Note: the PDK is modified. The flow below ran on IHP SG13G2 with a modified .lib file, in which the cells' delays, pin capacitances and power were randomly rescaled. The results are therefore not those of the original IHP SG13G2. The other PDK files (.lef, .gds, wire RC) are unchanged.

**src/rtl/mult_datapath.sv**
```systemverilog
// ---------------------------------------------------------------------------
// mult_datapath
//   Radix-2 shift-add multiplier datapath driven by an external control FSM.
//   The X and Y operands are captured from a shared bus on load strobes.
//   op_en starts a WIDTH-iteration multiply. A one-cycle done pulse follows,
//   and the product is held in a register.
//
//   Build option: `MULT_SIGNED_EN
//     defined   : two's complement operands; magnitude/sign datapath built;
//                 error flags a -2^(WIDTH-1) operand
//     undefined : unsigned operands; error tied low
//
// Ports
//   clk, rst   : clock, asynchronous active-high reset
//   data_in    : shared operand bus (WIDTH)
//   load_x/y   : capture data_in into X / Y
//   op_en      : single-cycle start strobe (ignored unless idle)
//   error      : operand pair invalid (combinational from X/Y)
//   done       : one-cycle pulse, result valid
//   busy       : iterations in progress
//   result     : 2*WIDTH product, held until next completion
// ---------------------------------------------------------------------------
module mult_datapath #(
  parameter int WIDTH = 16
) (
  input  logic               clk,
  input  logic               rst,
  input  logic [WIDTH-1:0]   data_in,
  input  logic               load_x,
  input  logic               load_y,
  input  logic               op_en,
  output logic               error,
  output logic               done,
  output logic               busy,
  output logic [2*WIDTH-1:0] result
);
  localparam int PW = 2 * WIDTH;
  localparam int CW = $clog2(WIDTH + 1);

  typedef enum logic [1:0] {IDLE, RUN, FINISH} state_t;

  state_t           state;
  logic [WIDTH-1:0] x_q, y_q;
  logic [PW-1:0]    m_q, a_q;
  logic [WIDTH-1:0] q_q;
  logic [CW-1:0]    cnt_q;

  logic [WIDTH-1:0] x_mag, y_mag;
  logic [PW-1:0]    a_next, prod;

  // One iteration's accumulate; also the final sum on the last edge.
  assign a_next = q_q[0] ? a_q + m_q : a_q;

`ifdef MULT_SIGNED_EN
  localparam logic [WIDTH-1:0] MOST_NEG = {1'b1, {(WIDTH-1){1'b0}}};
  logic s_q;
  logic sgn;

  assign x_mag = x_q[WIDTH-1] ? (~x_q + 1'b1) : x_q;
  assign y_mag = y_q[WIDTH-1] ? (~y_q + 1'b1) : y_q;
  assign sgn   = x_q[WIDTH-1] ^ y_q[WIDTH-1];
  // The most negative value has no positive magnitude in WIDTH bits.
  assign error = (x_q == MOST_NEG) || (y_q == MOST_NEG);
  assign prod  = s_q ? (~a_next + 1'b1) : a_next;
`else
  assign x_mag = x_q;
  assign y_mag = y_q;
  assign error = 1'b0;
  assign prod  = a_next;
`endif

  always_ff @(posedge clk or posedge rst) begin
    if (rst) begin
      state  <= IDLE;
      x_q    <= '0;
      y_q    <= '0;
      m_q    <= '0;
      a_q    <= '0;
      q_q    <= '0;
      cnt_q  <= '0;
      result <= '0;
      done   <= 1'b0;
      busy   <= 1'b0;
`ifdef MULT_SIGNED_EN
      s_q    <= 1'b0;
`endif
    end else begin
      // Operand capture is independent of the FSM; RUN uses private copies.
      if (load_x) x_q <= data_in;
      if (load_y) y_q <= data_in;

      case (state)
        IDLE: begin
          done <= 1'b0;
          busy <= 1'b0;
          if (op_en) begin
            m_q   <= {{WIDTH{1'b0}}, x_mag};
            q_q   <= y_mag;
            a_q   <= '0;
            cnt_q <= CW'(WIDTH);
`ifdef MULT_SIGNED_EN
            s_q   <= sgn;
`endif
            busy  <= 1'b1;
            state <= RUN;
          end
        end
        RUN: begin
          a_q   <= a_next;
          m_q   <= m_q << 1;
          q_q   <= q_q >> 1;
          cnt_q <= cnt_q - 1'b1;
          // On the last iteration, store the completed sum directly.
          if (cnt_q == CW'(1)) begin
            result <= prod;
            busy   <= 1'b0;
            done   <= 1'b1;
            state  <= FINISH;
          end
        end
        FINISH: begin
          done  <= 1'b0;
          state <= IDLE;
        end
        default: begin
          done  <= 1'b0;
          busy  <= 1'b0;
          state <= IDLE;
        end
      endcase
    end
  end

endmodule

```
**config.mk**
```make
export PLATFORM = ihp-sg13g2
export DESIGN_NAME = mult_datapath
export DESIGN_NICKNAME = d
export VERILOG_FILES = /design/src/rtl/mult_datapath.sv
export SDC_FILE = /design/constraint.sdc
export NUM_CORES = 1
export LEC_CHECK = 0
export ABC_AREA = 1
export BUFFER_PORTS_ARGS = -buffer_cell sg13g2_buf_2
export CORE_UTILIZATION = 65
export CTS_CLUSTER_DIAMETER = 30
export CTS_CLUSTER_SIZE = 5
export DETAILED_ROUTE_END_ITERATION = 6
export LIB_FILES = /design/modified/sg13g2_stdcell_typ_1p20V_25C.lib
export MAX_ROUTING_LAYER = Metal4
export PLACE_DENSITY_LB_ADDON = 0.2
export REMOVE_ABC_BUFFERS = 1
export SLEW_MARGIN = 20
export SYNTH_ARGS = -nofsm -noshare
export SYNTH_HDL_FRONTEND = slang
export SYNTH_SLANG_ARGS = --single-unit
```
**constraint.sdc**
```tcl
create_clock -name clk -period 10.74 [get_ports clk]
set_clock_uncertainty 0.1 [all_clocks]
set_input_delay 0 -clock clk [delete_from_list [all_inputs] [get_ports clk]]
set_output_delay 0 -clock clk [all_outputs]
set_load 0.02 [all_outputs]
```
**ihp-sg13g2_excerpts/config.mk**
```make
# Excerpt of ihp-sg13g2/config.mk
# A value set with ?= is a default, which the design's own settings replace.
export DONT_USE_CELLS += \
sg13g2_lgcp_1 \
sg13g2_sighold \
sg13g2_slgcp_1 \
sg13g2_dfrbp_2
export CORE_MARGIN ?= 17.5
export PLACE_DENSITY ?= 0.65
export MIN_ROUTING_LAYER    ?= Metal2
export MAX_ROUTING_LAYER    ?= Metal5
```
**ihp-sg13g2_excerpts/tech.lef**
```lef
# Excerpt of ihp-sg13g2/lef/sg13g2_tech.lef
LAYER Metal2
  TYPE ROUTING ;
  DIRECTION VERTICAL ;
  PITCH 0.48 ;
  WIDTH 0.20 ;
END Metal2
LAYER Metal3
  TYPE ROUTING ;
  DIRECTION HORIZONTAL ;
  PITCH 0.42 ;
  WIDTH 0.20 ;
END Metal3
LAYER Metal4
  TYPE ROUTING ;
  DIRECTION VERTICAL ;
  PITCH 0.48 ;
  WIDTH 0.20 ;
END Metal4
LAYER Metal5
  TYPE ROUTING ;
  DIRECTION HORIZONTAL ;
  PITCH 0.42 ;
  WIDTH 0.20 ;
END Metal5
# Excerpt of ihp-sg13g2/lef/sg13g2_stdcell.lef
SITE CoreSite
  CLASS CORE ;
  SIZE 0.48 BY 3.78 ;
END CoreSite
```
**ihp-sg13g2_excerpts/setRC.tcl**
```tcl
# Excerpt of ihp-sg13g2/setRC.tcl
# kohm/um and pF/um, for estimates until the routed wires are extracted.
set_layer_rc -layer Metal2 -resistance 2.53519E-03 -capacitance 1.69121E-04
set_layer_rc -layer Metal3 -resistance 1.54329E-03 -capacitance 1.82832E-04
set_layer_rc -layer Metal4 -resistance 6.31424E-04 -capacitance 1.66454E-04
set_layer_rc -layer Metal5 -resistance 6.84051E-04 -capacitance 8.57431E-05
set_wire_rc -signal -resistance 2.07259E-03 -capacitance 1.73072E-04
set_wire_rc -clock -resistance 2.48603E-03 -capacitance 1.44812E-04
```
**ihp-sg13g2_excerpts/modified/cells.lib**
```liberty
/* modified .lib (not the original values) */
/* Excerpt of the modified library that the flow read. It holds, for a selection of cell families,
   the type with the most instances after synthesis (run 1). It also covers part of the worst setup
   path after layout (run 1). Some of that path's arcs have their delay table, with only the index
   points near the path's slews and loads. Where several tables fit an arc's edges, the slowest sets
   its delay; tables that set no delay on this path are left out. The other tables are samples, cut
   to their first index points. Everything else is left out. */
/* /design/modified/sg13g2_stdcell_typ_1p20V_25C.lib (modified) */
library (sg13g2_stdcell_typ_1p20V_25C) {
  delay_model : table_lookup;
  capacitive_load_unit (1,pf);
  leakage_power_unit : "1pW";
  time_unit : "1ns";
  voltage_unit : "1V";
  nom_voltage : 1.2;
  power_lut_template (POWER_7x7ds1) {
    variable_1 : input_transition_time;
    variable_2 : total_output_net_capacitance;
  }
  lu_table_template (TIMING_DELAY_7x7ds1) {
    variable_1 : input_net_transition;
    variable_2 : total_output_net_capacitance;
  }
  power_lut_template (passive_POWER_7x1ds1) {
    variable_1 : input_transition_time;
  }
  cell (sg13g2_a21oi_1) {
    area : 9.072;
    cell_leakage_power : 161.413;
    pin (Y) {
      direction : "output";
      function : "!((A1*A2)+B1)";
      max_capacitance : 0.3;
      internal_power () {
        related_pin : "B1";
        rise_power (POWER_7x7ds1) {
          index_1 ("0.0186, 0.0966");
          index_2 ("0.001, 0.0234, 0.039");
          values ( \
            "0.0035497, 0.00425793, 0.0041926", \
            "0.00345561, 0.00386402, 0.00394004" \
          );
        }
      }
    }
    pin (A1) {
      direction : "input";
      capacitance : 0.00301392;
    }
    pin (A2) {
      direction : "input";
      capacitance : 0.00304949;
    }
    pin (B1) {
      direction : "input";
      capacitance : 0.00287829;
    }
  }
  cell (sg13g2_a22oi_1) {
    area : 10.8486;
    pin (Y) {
      direction : "output";
      function : "!((A1*A2)+(B1*B2))";
      max_capacitance : 0.3;
      timing () {
        related_pin : "A2";
        timing_sense : negative_unate;
        timing_type : combinational;
        when : "(A1 * B1)";
        cell_rise (TIMING_DELAY_7x7ds1) {
          index_1 ("0.0186, 0.0966");
          index_2 ("0.001, 0.0234");
          values ( \
            "0.0411322, 0.128754", \
            "0.0612629, 0.151387" \
          );
        }
      }
    }
    pin (A1) {
      direction : "input";
      capacitance : 0.00310361;
    }
    pin (A2) {
      direction : "input";
      capacitance : 0.00309569;
    }
    pin (B1) {
      direction : "input";
      capacitance : 0.00303787;
    }
    pin (B2) {
      direction : "input";
      capacitance : 0.00301539;
    }
  }
  cell (sg13g2_and2_1) {
    area : 9.072;
    cell_leakage_power : 123.849;
    pin (X) {
      direction : "output";
      function : "(A*B)";
      max_capacitance : 0.3;
      timing () {
        related_pin : "A";
        timing_sense : positive_unate;
        timing_type : combinational;
        cell_rise (TIMING_DELAY_7x7ds1) {
          index_1 ("0.0186, 0.0966, 0.174");
          index_2 ("0.001, 0.0234");
          values ( \
            "0.0696124, 0.141836", \
            "0.103412, 0.176657", \
            "0.125592, 0.199705" \
          );
        }
      }
    }
    pin (A) {
      direction : "input";
      capacitance : 0.00305107;
    }
    pin (B) {
      direction : "input";
      capacitance : 0.00304334;
    }
  }
  cell (sg13g2_buf_1) {
    area : 7.2576;
    cell_leakage_power : 72.8092;
    pin (X) {
      direction : "output";
      function : "A";
      max_capacitance : 0.3;
      timing () {
        related_pin : "A";
        timing_sense : positive_unate;
        timing_type : combinational;
        cell_fall (TIMING_DELAY_7x7ds1) {
          index_1 ("0.0186, 0.0966, 0.174, 0.3294");
          index_2 ("0.0234, 0.039, 0.0648");
          values ( \
            "0.0787604, 0.104225, 0.146123", \
            "0.103759, 0.129272, 0.171203", \
            "0.119329, 0.144921, 0.186964", \
            "0.14205, 0.167573, 0.209663" \
          );
        }
      }
    }
    pin (A) {
      direction : "input";
      capacitance : 0.00264817;
    }
  }
  cell (sg13g2_dfrbpq_1) {
    area : 48.9888;
    cell_leakage_power : 326.73;
    pin (Q) {
      direction : "output";
      function : "IQ";
      max_capacitance : 0.3;
      timing () {
        related_pin : "CLK";
        timing_sense : non_unate;
        timing_type : rising_edge;
        cell_rise (TIMING_DELAY_7x7ds1) {
          index_1 ("0.0186, 0.0966");
          index_2 ("0.0234, 0.039");
          values ( \
            "0.21934, 0.262223", \
            "0.257105, 0.300103" \
          );
        }
      }
    }
    pin (CLK) {
      direction : "input";
      capacitance : 0.00365598;
      internal_power () {
        rise_power (passive_POWER_7x1ds1) {
          index_1 ("0.0186, 0.0966, 0.174");
          values ( \
            "0.0190005, 0.0183361, 0.0183815" \
          );
        }
      }
    }
    pin (D) {
      direction : "input";
      capacitance : 0.0018739;
    }
    pin (RESET_B) {
      direction : "input";
      capacitance : 0.00671439;
    }
    ff (IQ,IQN) {
      clear : "RESET_B'";
      clocked_on : "CLK";
      next_state : "D";
    }
  }
  cell (sg13g2_inv_1) {
    area : 5.4432;
    cell_leakage_power : 41.5821;
    pin (Y) {
      direction : "output";
      function : "!(A)";
      max_capacitance : 0.3;
      timing () {
        related_pin : "A";
        timing_sense : negative_unate;
        timing_type : combinational;
        cell_fall (TIMING_DELAY_7x7ds1) {
          index_1 ("0.0186, 0.0966, 0.174, 0.3294, 0.6408, 1.263");
          index_2 ("0.001, 0.0234, 0.039, 0.0648");
          values ( \
            "0.0192873, 0.0699838, 0.10341, 0.15862", \
            "0.0384937, 0.114314, 0.150818, 0.20725", \
            "0.0488946, 0.147338, 0.190287, 0.252062", \
            "0.0620491, 0.196755, 0.252159, 0.327132", \
            "0.0800893, 0.269749, 0.344819, 0.443944", \
            "0.103712, 0.370961, 0.478344, 0.614667" \
          );
        }
      }
      internal_power () {
        related_pin : "A";
        rise_power (POWER_7x7ds1) {
          index_1 ("0.0186, 0.0966");
          index_2 ("0.001, 0.0234, 0.039");
          values ( \
            "0.00194351, 0.00249924, 0.0024916", \
            "0.00194294, 0.00218989, 0.00228801" \
          );
        }
      }
    }
    pin (A) {
      direction : "input";
      capacitance : 0.00361299;
    }
  }
  cell (sg13g2_mux2_1) {
    area : 18.144;
    cell_leakage_power : 349.801;
    pin (X) {
      direction : "output";
      function : "(!S*A0)+(S*A1)";
      max_capacitance : 0.3;
      timing () {
        related_pin : "A0";
        timing_sense : positive_unate;
        timing_type : combinational;
        cell_rise (TIMING_DELAY_7x7ds1) {
          index_1 ("0.0186, 0.0966, 0.174");
          index_2 ("0.001, 0.0234, 0.039");
          values ( \
            "0.0699862, 0.132546, 0.171869", \
            "0.101446, 0.1643, 0.203709", \
            "0.122854, 0.1865, 0.226035" \
          );
        }
      }
    }
    pin (A0) {
      direction : "input";
      capacitance : 0.00386496;
    }
    pin (A1) {
      direction : "input";
      capacitance : 0.00400961;
    }
    pin (S) {
      direction : "input";
      capacitance : 0.00701993;
    }
  }
  cell (sg13g2_nand2_1) {
    area : 7.2576;
    cell_leakage_power : 90.9951;
    pin (Y) {
      direction : "output";
      function : "!(A*B)";
      max_capacitance : 0.3;
      timing () {
        related_pin : "B";
        timing_sense : negative_unate;
        timing_type : combinational;
        cell_fall (TIMING_DELAY_7x7ds1) {
          index_1 ("0.0966, 0.174, 0.3294");
          index_2 ("0.001, 0.0234");
          values ( \
            "0.0549188, 0.151855", \
            "0.0680535, 0.18065", \
            "0.0849465, 0.227779" \
          );
        }
      }
    }
    pin (A) {
      direction : "input";
      capacitance : 0.00383829;
    }
    pin (B) {
      direction : "input";
      capacitance : 0.0039609;
    }
  }
  cell (sg13g2_nor2_1) {
    area : 7.2576;
    cell_leakage_power : 55.5587;
    pin (Y) {
      direction : "output";
      function : "!(A+B)";
      max_capacitance : 0.3;
    }
    pin (A) {
      direction : "input";
      capacitance : 0.0040137;
    }
    pin (B) {
      direction : "input";
      capacitance : 0.00385316;
    }
  }
  cell (sg13g2_nor4_1) {
    area : 10.8864;
    pin (Y) {
      direction : "output";
      function : "!(A+B+C+D)";
      max_capacitance : 0.3;
      timing () {
        related_pin : "D";
        timing_sense : negative_unate;
        timing_type : combinational;
        cell_rise (TIMING_DELAY_7x7ds1) {
          index_1 ("0.0186, 0.0966");
          index_2 ("0.0234, 0.039, 0.0648");
          values ( \
            "0.378159, 0.581742, 0.918104", \
            "0.406438, 0.610972, 0.948388" \
          );
        }
      }
    }
    pin (A) {
      direction : "input";
      capacitance : 0.00394251;
    }
    pin (B) {
      direction : "input";
      capacitance : 0.00396396;
    }
    pin (C) {
      direction : "input";
      capacitance : 0.00392348;
    }
    pin (D) {
      direction : "input";
      capacitance : 0.00373902;
    }
  }
  cell (sg13g2_o21ai_1) {
    area : 9.072;
    cell_leakage_power : 145.636;
    pin (Y) {
      direction : "output";
      function : "!((A1+A2)*B1)";
      max_capacitance : 0.3;
      timing () {
        related_pin : "A1";
        timing_sense : negative_unate;
        timing_type : combinational;
        cell_rise (TIMING_DELAY_7x7ds1) {
          index_1 ("0.0186, 0.0966");
          index_2 ("0.001, 0.0234");
          values ( \
            "0.078873, 0.26388", \
            "0.112511, 0.302118" \
          );
        }
      }
    }
    pin (A1) {
      direction : "input";
      capacitance : 0.00350641;
    }
    pin (A2) {
      direction : "input";
      capacitance : 0.00347422;
    }
    pin (B1) {
      direction : "input";
      capacitance : 0.00333802;
    }
  }
  cell (sg13g2_or2_1) {
    area : 9.072;
    cell_leakage_power : 78.1286;
    pin (X) {
      direction : "output";
      function : "(A+B)";
      max_capacitance : 0.3;
      timing () {
        related_pin : "A";
        timing_sense : positive_unate;
        timing_type : combinational;
        cell_rise (TIMING_DELAY_7x7ds1) {
          index_1 ("0.0186, 0.0966, 0.174");
          index_2 ("0.001, 0.0234, 0.039");
          values ( \
            "0.045657, 0.0990962, 0.134277", \
            "0.0757596, 0.129623, 0.164846", \
            "0.0951726, 0.14974, 0.18493" \
          );
        }
      }
    }
    pin (A) {
      direction : "input";
      capacitance : 0.00301187;
    }
    pin (B) {
      direction : "input";
      capacitance : 0.00280249;
    }
  }
  cell (sg13g2_tielo) {
    area : 7.2576;
    cell_leakage_power : 68.2606;
    pin (L_LO) {
      direction : "output";
      function : "0";
    }
  }
  cell (sg13g2_xnor2_1) {
    area : 14.5152;
    cell_leakage_power : 253.197;
    pin (Y) {
      direction : "output";
      function : "!(A^B)";
      max_capacitance : 0.3;
      timing () {
        related_pin : "A";
        timing_sense : non_unate;
        timing_type : combinational;
        cell_rise (TIMING_DELAY_7x7ds1) {
          index_1 ("0.0186, 0.0966");
          index_2 ("0.001, 0.0234");
          values ( \
            "0.056028, 0.192007", \
            "0.0843959, 0.22514" \
          );
        }
      }
    }
    pin (A) {
      direction : "input";
      capacitance : 0.0062964;
    }
    pin (B) {
      direction : "input";
      capacitance : 0.00569891;
    }
  }
}
```
The following results are with the modified .lib, not the original.
# Use of the excerpt's cells after synthesis (run 1)
synth_cell_usage:
  columns: ["lib_cell", "n", "total_area_um2"]
  rows:
  - ["inv_1", 172, 936.2]
  - ["dfrbpq_1", 153, 7495.3]
  - ["a21oi_1", 96, 870.9]
  - ["nand2_1", 91, 660.4]
  - ["a22oi_1", 76, 824.5]
  - ["o21ai_1", 58, 526.2]
  - ["nor2_1", 56, 406.4]
  - ["buf_1", 36, 261.3]
  - ["mux2_1", 30, 544.3]
  - ["xnor2_1", 27, 391.9]
  - ["or2_1", 10, 90.7]
  - ["and2_1", 7, 63.5]
  - ["nor4_1", 1, 10.9]
  - ["tielo", 1, 7.3]
  - ["other types (13)", 114, 1319.1]
  - ["total", 928, 14408.9]

# Slew, load and delay along the final worst setup path (run 1)
# Loads are pin plus wire capacitance. Wire resistance can move a delay away from a plain table lookup.
layout_launch:
  path_kind: "register to register"
  launch_clock_arrival_ns: 0.2678
layout_path_arcs:
  columns: ["lib_cell", "pins", "edges", "input_wire_delay_ns", "input_transition_ns", "fanout", "load_pF", "cell_delay_ns"]
  rows:
  - ["dfrbpq_1", "CLK->Q", "rise->rise", 0.0000, 0.0200, 5, 0.0252, 0.2247]
  - ["nand2_1", "B->Y", "rise->fall", 0.0001, 0.1070, 1, 0.0054, 0.0762]
  - ["nor4_1", "D->Y", "fall->rise", 0.0001, 0.0463, 6, 0.0454, 0.6758]
  - ["inv_1", "A->Y", "rise->fall", 0.0006, 0.8735, 2, 0.0080, 0.1570]
  - ["nor2_1", "B->Y", "fall->rise", 0.0000, 0.1394, 7, 0.0322, 0.3027]
  - ["inv_1", "A->Y", "rise->fall", 0.0002, 0.3107, 8, 0.0455, 0.2629]
  - ["buf_1", "A->X", "fall->fall", 0.0004, 0.1931, 8, 0.0575, 0.1771]
  - ["buf_1", "A->X", "fall->fall", 0.0011, 0.1335, 6, 0.0250, 0.1138]
  - ["a22oi_1", "A2->Y", "fall->rise", 0.0002, 0.0617, 1, 0.0053, 0.0692]
  - ["inv_1", "A->Y", "rise->fall", 0.0000, 0.0607, 1, 0.0052, 0.0416]
layout_capture:
  arrival_time_ns: 2.3716
  t_required_ns: 10.7947
  slack_ns: 8.4231

The following results are with the modified .lib, not the original.
==> results.md, run 1 <==
- Xor/xnor share of the synthesized area: 3.22%
- Hold Crit Depth: 3
- F_max: 432 MHz
- Synth area leader: dfrbpq_1
- Post-synthesis compound-gate area fraction: 18.8%
- Wire per inst: 22.3 um
- IO Count: 56
- Worst R2R Path Depth: 9
- # hold bufs at CTS: 25
- Internal power: 3.18 mW
- Post-synthesis register bit count: 153
- Peak VDD IR: 8.57 mV
- Clock root buffer: buf_8
- Post-Place Cells: 1021
- Ys Warns: 1
- Top-area cell type share of the netlist area: 52.0%
- # setup viols final: 0
- Most common cell after layout, fill and taps aside: inv_1
- Fin cells: 1102
- RSZ-0062 raised after global routing: no
- Minimum clock period: 2.32 ns
- Total Neg Setup Slack: 0 ns
- CTS Sinks: 153
- Worst-path clk slew: 0.02 ns
- Post-detail-place hpwl: 17500 um
- Failing checks: max-fanout violations
- Commonest non-fill, non-tap cells in the layout: inv_1, dfrbpq_1, a21oi_1
- Detail Route Antenna Nets: 0
- # Taps: 0
- Required @ worst endpoint: 10.79 ns
- Synth unique cells: 27
- Fillers: 906
- # resized after CTS: 0
- Die height: 184 um
- Fin area: 17100 um^2
- DRC: 0
- Core area: 21900 um^2
- DRT Pass-1 Iters: 4
- Share of layout cells above drive strength 1: 16.3%
- Power Density: 243 nW/um^2
- Post-CTS setup buffer count: 0
- Die footprint: 33800 um^2
- H-tree Lvls: 5
- Comb pwr share: 28.4%
- Initial antenna violation count: 0
- Startpoint types: register
- Register area share after synthesis: 52.0%
- Final wirelength: 24500 um
- Reg power frac: 48.2%
- Num rows: 39
- Post-DP Area: 15100 um^2
- Vias: 6411
- Post-Syn Instances: 928
- Top FF cell, synth: dfrbpq_1
- Synthesized cell area: 14400 um^2
- Critical Path Fanout Max: 8
- Clock share of power: 23.4%
- First-pass GRT wire length: 41000 um
- Leak Pwr: 425 nW
- Max-fanout violation count: 1
- Area grow syn2layout: 18.3%
- CP Capture Type: register
- Max Root-Sink Buffers: 3
- Starting Density: 65.9%
- Worst Hold Class: in -> reg
- Antenna cells: 0
- Grt total ovfl: 0
- Gr usage total: 14.0%
- Largest family of logic cells by synthesized area: compound AO/OA/AOI/OAI gates
- Worst EP arrival: 2.37 ns
- CTS tree: done
- Largest net degree at the start of global routing: 17
- Net Sw Frac: 23.3%
- Final Max Tran Viols: 0
- Via density: 5.82
- Setup WS pre-CTS: 8.42 ns
- Endpoints failing hold: 0
- Mux contribution to synthesized area: 3.78%
- Total CTS buffers: 49
- Worst Setup Path Type: reg -> reg
- Simple logic cell fraction of the synthesized area: 11.6%
- Clock Latency Late Sink: 0.27 ns
- Synth top area cells: dfrbpq_1, inv_1, a21oi_1
- Initial drt markers: 302
- Status: finished with violations
- Final period util: 21.6%
- Relative slew margins: 65.2%
- Port bufs: 54
- Avg Cell Area, Syn: 15.5 um^2
- Maxcap violations: 0
- Worst slew pin tran: 0.873 ns
- Routability congestion estimate: 0.602
- Vias in the first global route: 6511
- # nets final: 1118
- Die Wd: 184 um
- P_sw: 0.963 mW
- Slack of the critical path: 8.42 ns
[worst paths after layout]
kind | startpoint | to | slack (ns)
max reg2reg | cnt_q[0] | result[14] | 8.42
max in group asynchronous | rst | a_q[25] | 9.29
min reg2reg | result[2] | result[2] | 0.18
min in group asynchronous | rst | y_mag[15] | 0.19
min | data_in[13] | x_mag[13] | 0.07
max | cnt_q[0] | result[14] | 8.42
[registers in the layout, indices dropped and copies added (netlist names)]
register / flops
a_q: 32
busy: 1
cnt_q: 5
done: 1
m_q: 32
q_q: 16
result: 32
state: 2
x_mag: 16
y_mag: 16
[cell usage after synthesis, drive strengths merged (7+ instances only)]
master and number:
inv 198, dfrbpq 153, a21oi 130, nand2 104, a22oi 76, nor2 59
o21ai 58, buf 41, mux2 30, xnor2 27, nand2b 12, or2 11
nor2b 10, and2 7
[metrics by stage]
step           hold slack, ns  total power [mW]  utilization [%]
2_1_floorplan        -0.00762              2.90                -
3_3_place_gp           0.0598              3.12             69.1
3_5_place_dp           0.0645              3.15             69.1
4_1_cts                0.0469              4.14             78.0
5_1_grt                0.0569              4.31             78.0
6_report               0.0687              4.14             78.0
[critical path: stages, from the launching register on]
cell and delay [ns]:
dfrbpq_1 0.22, nand2_1 0.08, nor4_1 0.68, inv_1 0.16, nor2_1 0.30, inv_1 0.26, buf_1 0.18, buf_1 0.11
a22oi_1 0.07, inv_1 0.04
[logic make-up (layout without fill, tap and decap cells)]
logic type             after synthesis  in the layout
XOR/XNOR                            32             32
other                                1              1
multiplexers                        30             30
buffers and inverters              239            413
AND/OR/NAND/NOR                    209            209
AO/OA/AOI/OAI                      264            264
flip-flops                         153            153
[routing by layer]
layer / share of wire (%) / wire, um / track usage [%]
Metal5: 0 / 0 / -
Metal2: 55 / 13500 / 26.1
Metal3: 43 / 10500 / 15.5
Metal4: 2.2 / 528 / 0
[power by group through the flow]
stage | Combinational [mW] | Sequential (mW) | Clock [mW]
finish | 1.18 | 2.00 | 0.967
global route | 1.30 | 2.02 | 0.998
CTS | 1.17 | 2.00 | 0.971
detailed placement | 1.15 | 2.00 | 0
global placement | 1.12 | 2.00 | 0
floorplan | 0.872 | 2.03 | 0
[area by class of cell]
| class | instances | area [um^2] | share of cell area [%] |
|---|---|---|---|
| clock buffer | 49 | 1500 | 8.82 |
| clock inverter | 7 | 38.1 | 0.223 |
| inverter | 198 | 1140 | 6.66 |
| multi-input combinational | 535 | 5390 | 31.6 |
| sequential | 153 | 7500 | 44.0 |
| tie | 1 | 7.26 | 0.0426 |
| timing repair buffer | 159 | 1480 | 8.67 |
(Power assumes the default switching activity.)
==> inputs of run 2 (changes only) <==
Settings changed: CORE_UTILIZATION 65 to 60.
Clock period 10.74 ns to 2.2 ns, I/O delays scaled along.
The following results are with the modified .lib, not the original.
==> results.md, run 2 (synthesized netlist as in run 1, its figures left out) <==
- Status: finished with violations
- Failing checks: max-fanout violations
- Worst R2R Path Depth: 34
- Minimum clock period: 2.14 ns
- Worst slew pin tran: 0.457 ns
- Antenna cells: 0
- Fillers: 1017
- Area grow syn2layout: 19.7%
- Setup WS pre-CTS: 0.0362 ns
- R2R Setup Slk: 0.06 ns
- H-tree Lvls: 5
- CP max stage delay: 0.19 ns
- Clock root buffer: buf_8
- Worst Setup Path Type: reg -> reg
- Metal3 WL post-DR: 10300 um
- Slowest cell on crit path: dfrbpq_2
- Share of layout cells above drive strength 1: 17.1%
- Port bufs: 54
- Die height: 190 um
- Most used cell, CP: a21oi_2
- DRC: 0
- Wire per inst: 21.4 um
- Commonest non-fill, non-tap cells in the layout: inv_1, dfrbpq_1, buf_1
- CTS Sinks: 153
- First-pass GRT wire length: 39800 um
- Final wirelength: 24100 um
- DRT Pass-1 Iters: 4
- Worst-path clk slew: 0.02 ns
- Slack of the critical path: 0.0606 ns
- Most common cell after layout, fill and taps aside: inv_1
- WL Metal2: 13300 um
- CP startpoint: a_q[2]
- # setup viols final: 0
- Relative slew margins: 81.8%
- Num rows: 40
- Die Wd: 190 um
- Maxcap violations: 0
- Worst r2r dst: a_q[31]
- IO Count: 56
- Required @ worst endpoint: 2.26 ns
- Power Density: 1180 nW/um^2
- Hold Crit Depth: 4
- Initial drt markers: 309
- Final Max Tran Viols: 0
- Routability congestion estimate: 0.613
- Post-detail-place hpwl: 17200 um
- Hold wc startpoint: data_in[0]
- Worst Setup EP: a_q[31]
- Max-fanout violation count: 1
- Total CTS buffers: 49
- Clock Latency Late Sink: 0.28 ns
- Final period util: 97.2%
- Startpoint types: register
- Core area: 23400 um^2
- Endpoints failing hold: 0
- RSZ-0062 raised after global routing: yes
- Max Root-Sink Buffers: 3
- CP Capture Type: register
- Leak Pwr: 521 nW
- CTS tree: done
- Die footprint: 36100 um^2
- # nets final: 1141
- Critical Path Fanout Max: 4
- Worst Hold Class: in -> reg
- Vias: 6300
- Post-Place Cells: 1025
- Grt total ovfl: 0
- WL Metal4: 394 um
- Initial antenna violation count: 0
- F_max: 467 MHz
- Fin cells: 1125
- Largest net degree at the start of global routing: 17
- Biggest regs: a_q x32, m_q x32, result x32
- Reg-to-reg critical path startpoint: a_q[2]
- Via density: 5.60
- Detail Route Antenna Nets: 0
- # Taps: 0
- Starting Density: 61.7%
- Peak VDD IR: 15.5 mV
- Gr usage total: 12.7%
- Vias in the first global route: 6548
- Worst EP arrival: 2.20 ns
[run 2: area by class of cell]
class | instances | area (um^2) | area share [%]
Clock buffer | 49 | 1500 | 8.72
Timing Repair Buffer | 182 | 1650 | 9.56
Clock inverter | 7 | 38.1 | 0.221
Inverter | 198 | 1140 | 6.58
Tie cell | 1 | 7.26 | 0.0421
Multi-Input combinational cell | 535 | 5410 | 31.4
Sequential cell | 153 | 7510 | 43.5
[run 2: worst max-delay path, delay by kind of cell (launching register included)]
family	cells	cell delay (ns)
XOR/XNOR	1	0.18
flip-flops	1	0.19
AND/OR/NAND/NOR	6	0.34
AO/OA/AOI/OAI	16	0.83
buffers and inverters	11	0.35
[run 2: worst min path at each step]
stage	end	slack, ns
3_5_place_dp	y_mag[0]	0.06
6_report	x_mag[0]	0.06
3_3_place_gp	y_mag[0]	0.06
4_1_cts	x_mag[0]	0.04
5_1_grt	x_mag[2]	0.05
2_1_floorplan	x_mag[0]	-0.008
[run 2: metal layers]
layer | GRT usage [%] | part of all wire [%]
Metal5 | - | 0
Metal4 | 0 | 1.6
Metal3 | 14.5 | 43
Metal2 | 23.2 | 55
[run 2: what timing repair did]
action | CTS | global route
hold buffers | 25 | 0
resized for setup | 0 | 10
endpoints found under the hold margin | 40 | 0
endpoints found under the setup margin | 0 | 14
setup buffers | 0 | 19
[run 2: power breakdown]
part | total [mW] | switching, mW | internal, mW
clock network | 4.73 | 1.10 | 3.63
registers | 9.75 | 0.571 | 9.18
logic | 5.84 | 3.02 | 2.82
[run 2: per-stage QoR]
| stage | total power, mW | setup TNS (ns) | area (um^2) | util, % | hold WS, ns |
|---|---|---|---|---|---|
| after detailed placement | 15.4 | 0 | 15100 | 64.8 | 0.0624 |
| final | 20.3 | 0 | 17300 | 73.8 | 0.0623 |
| after global placement | 15.3 | 0 | 15100 | 64.8 | 0.0590 |
| after floorplan | 14.2 | -431.44 | 14000 | - | -0.00762 |
| after global routing | 21.2 | -0.521 | 17300 | 73.8 | 0.0528 |
| after CTS | 20.2 | 0 | 17100 | 73.1 | 0.0373 |
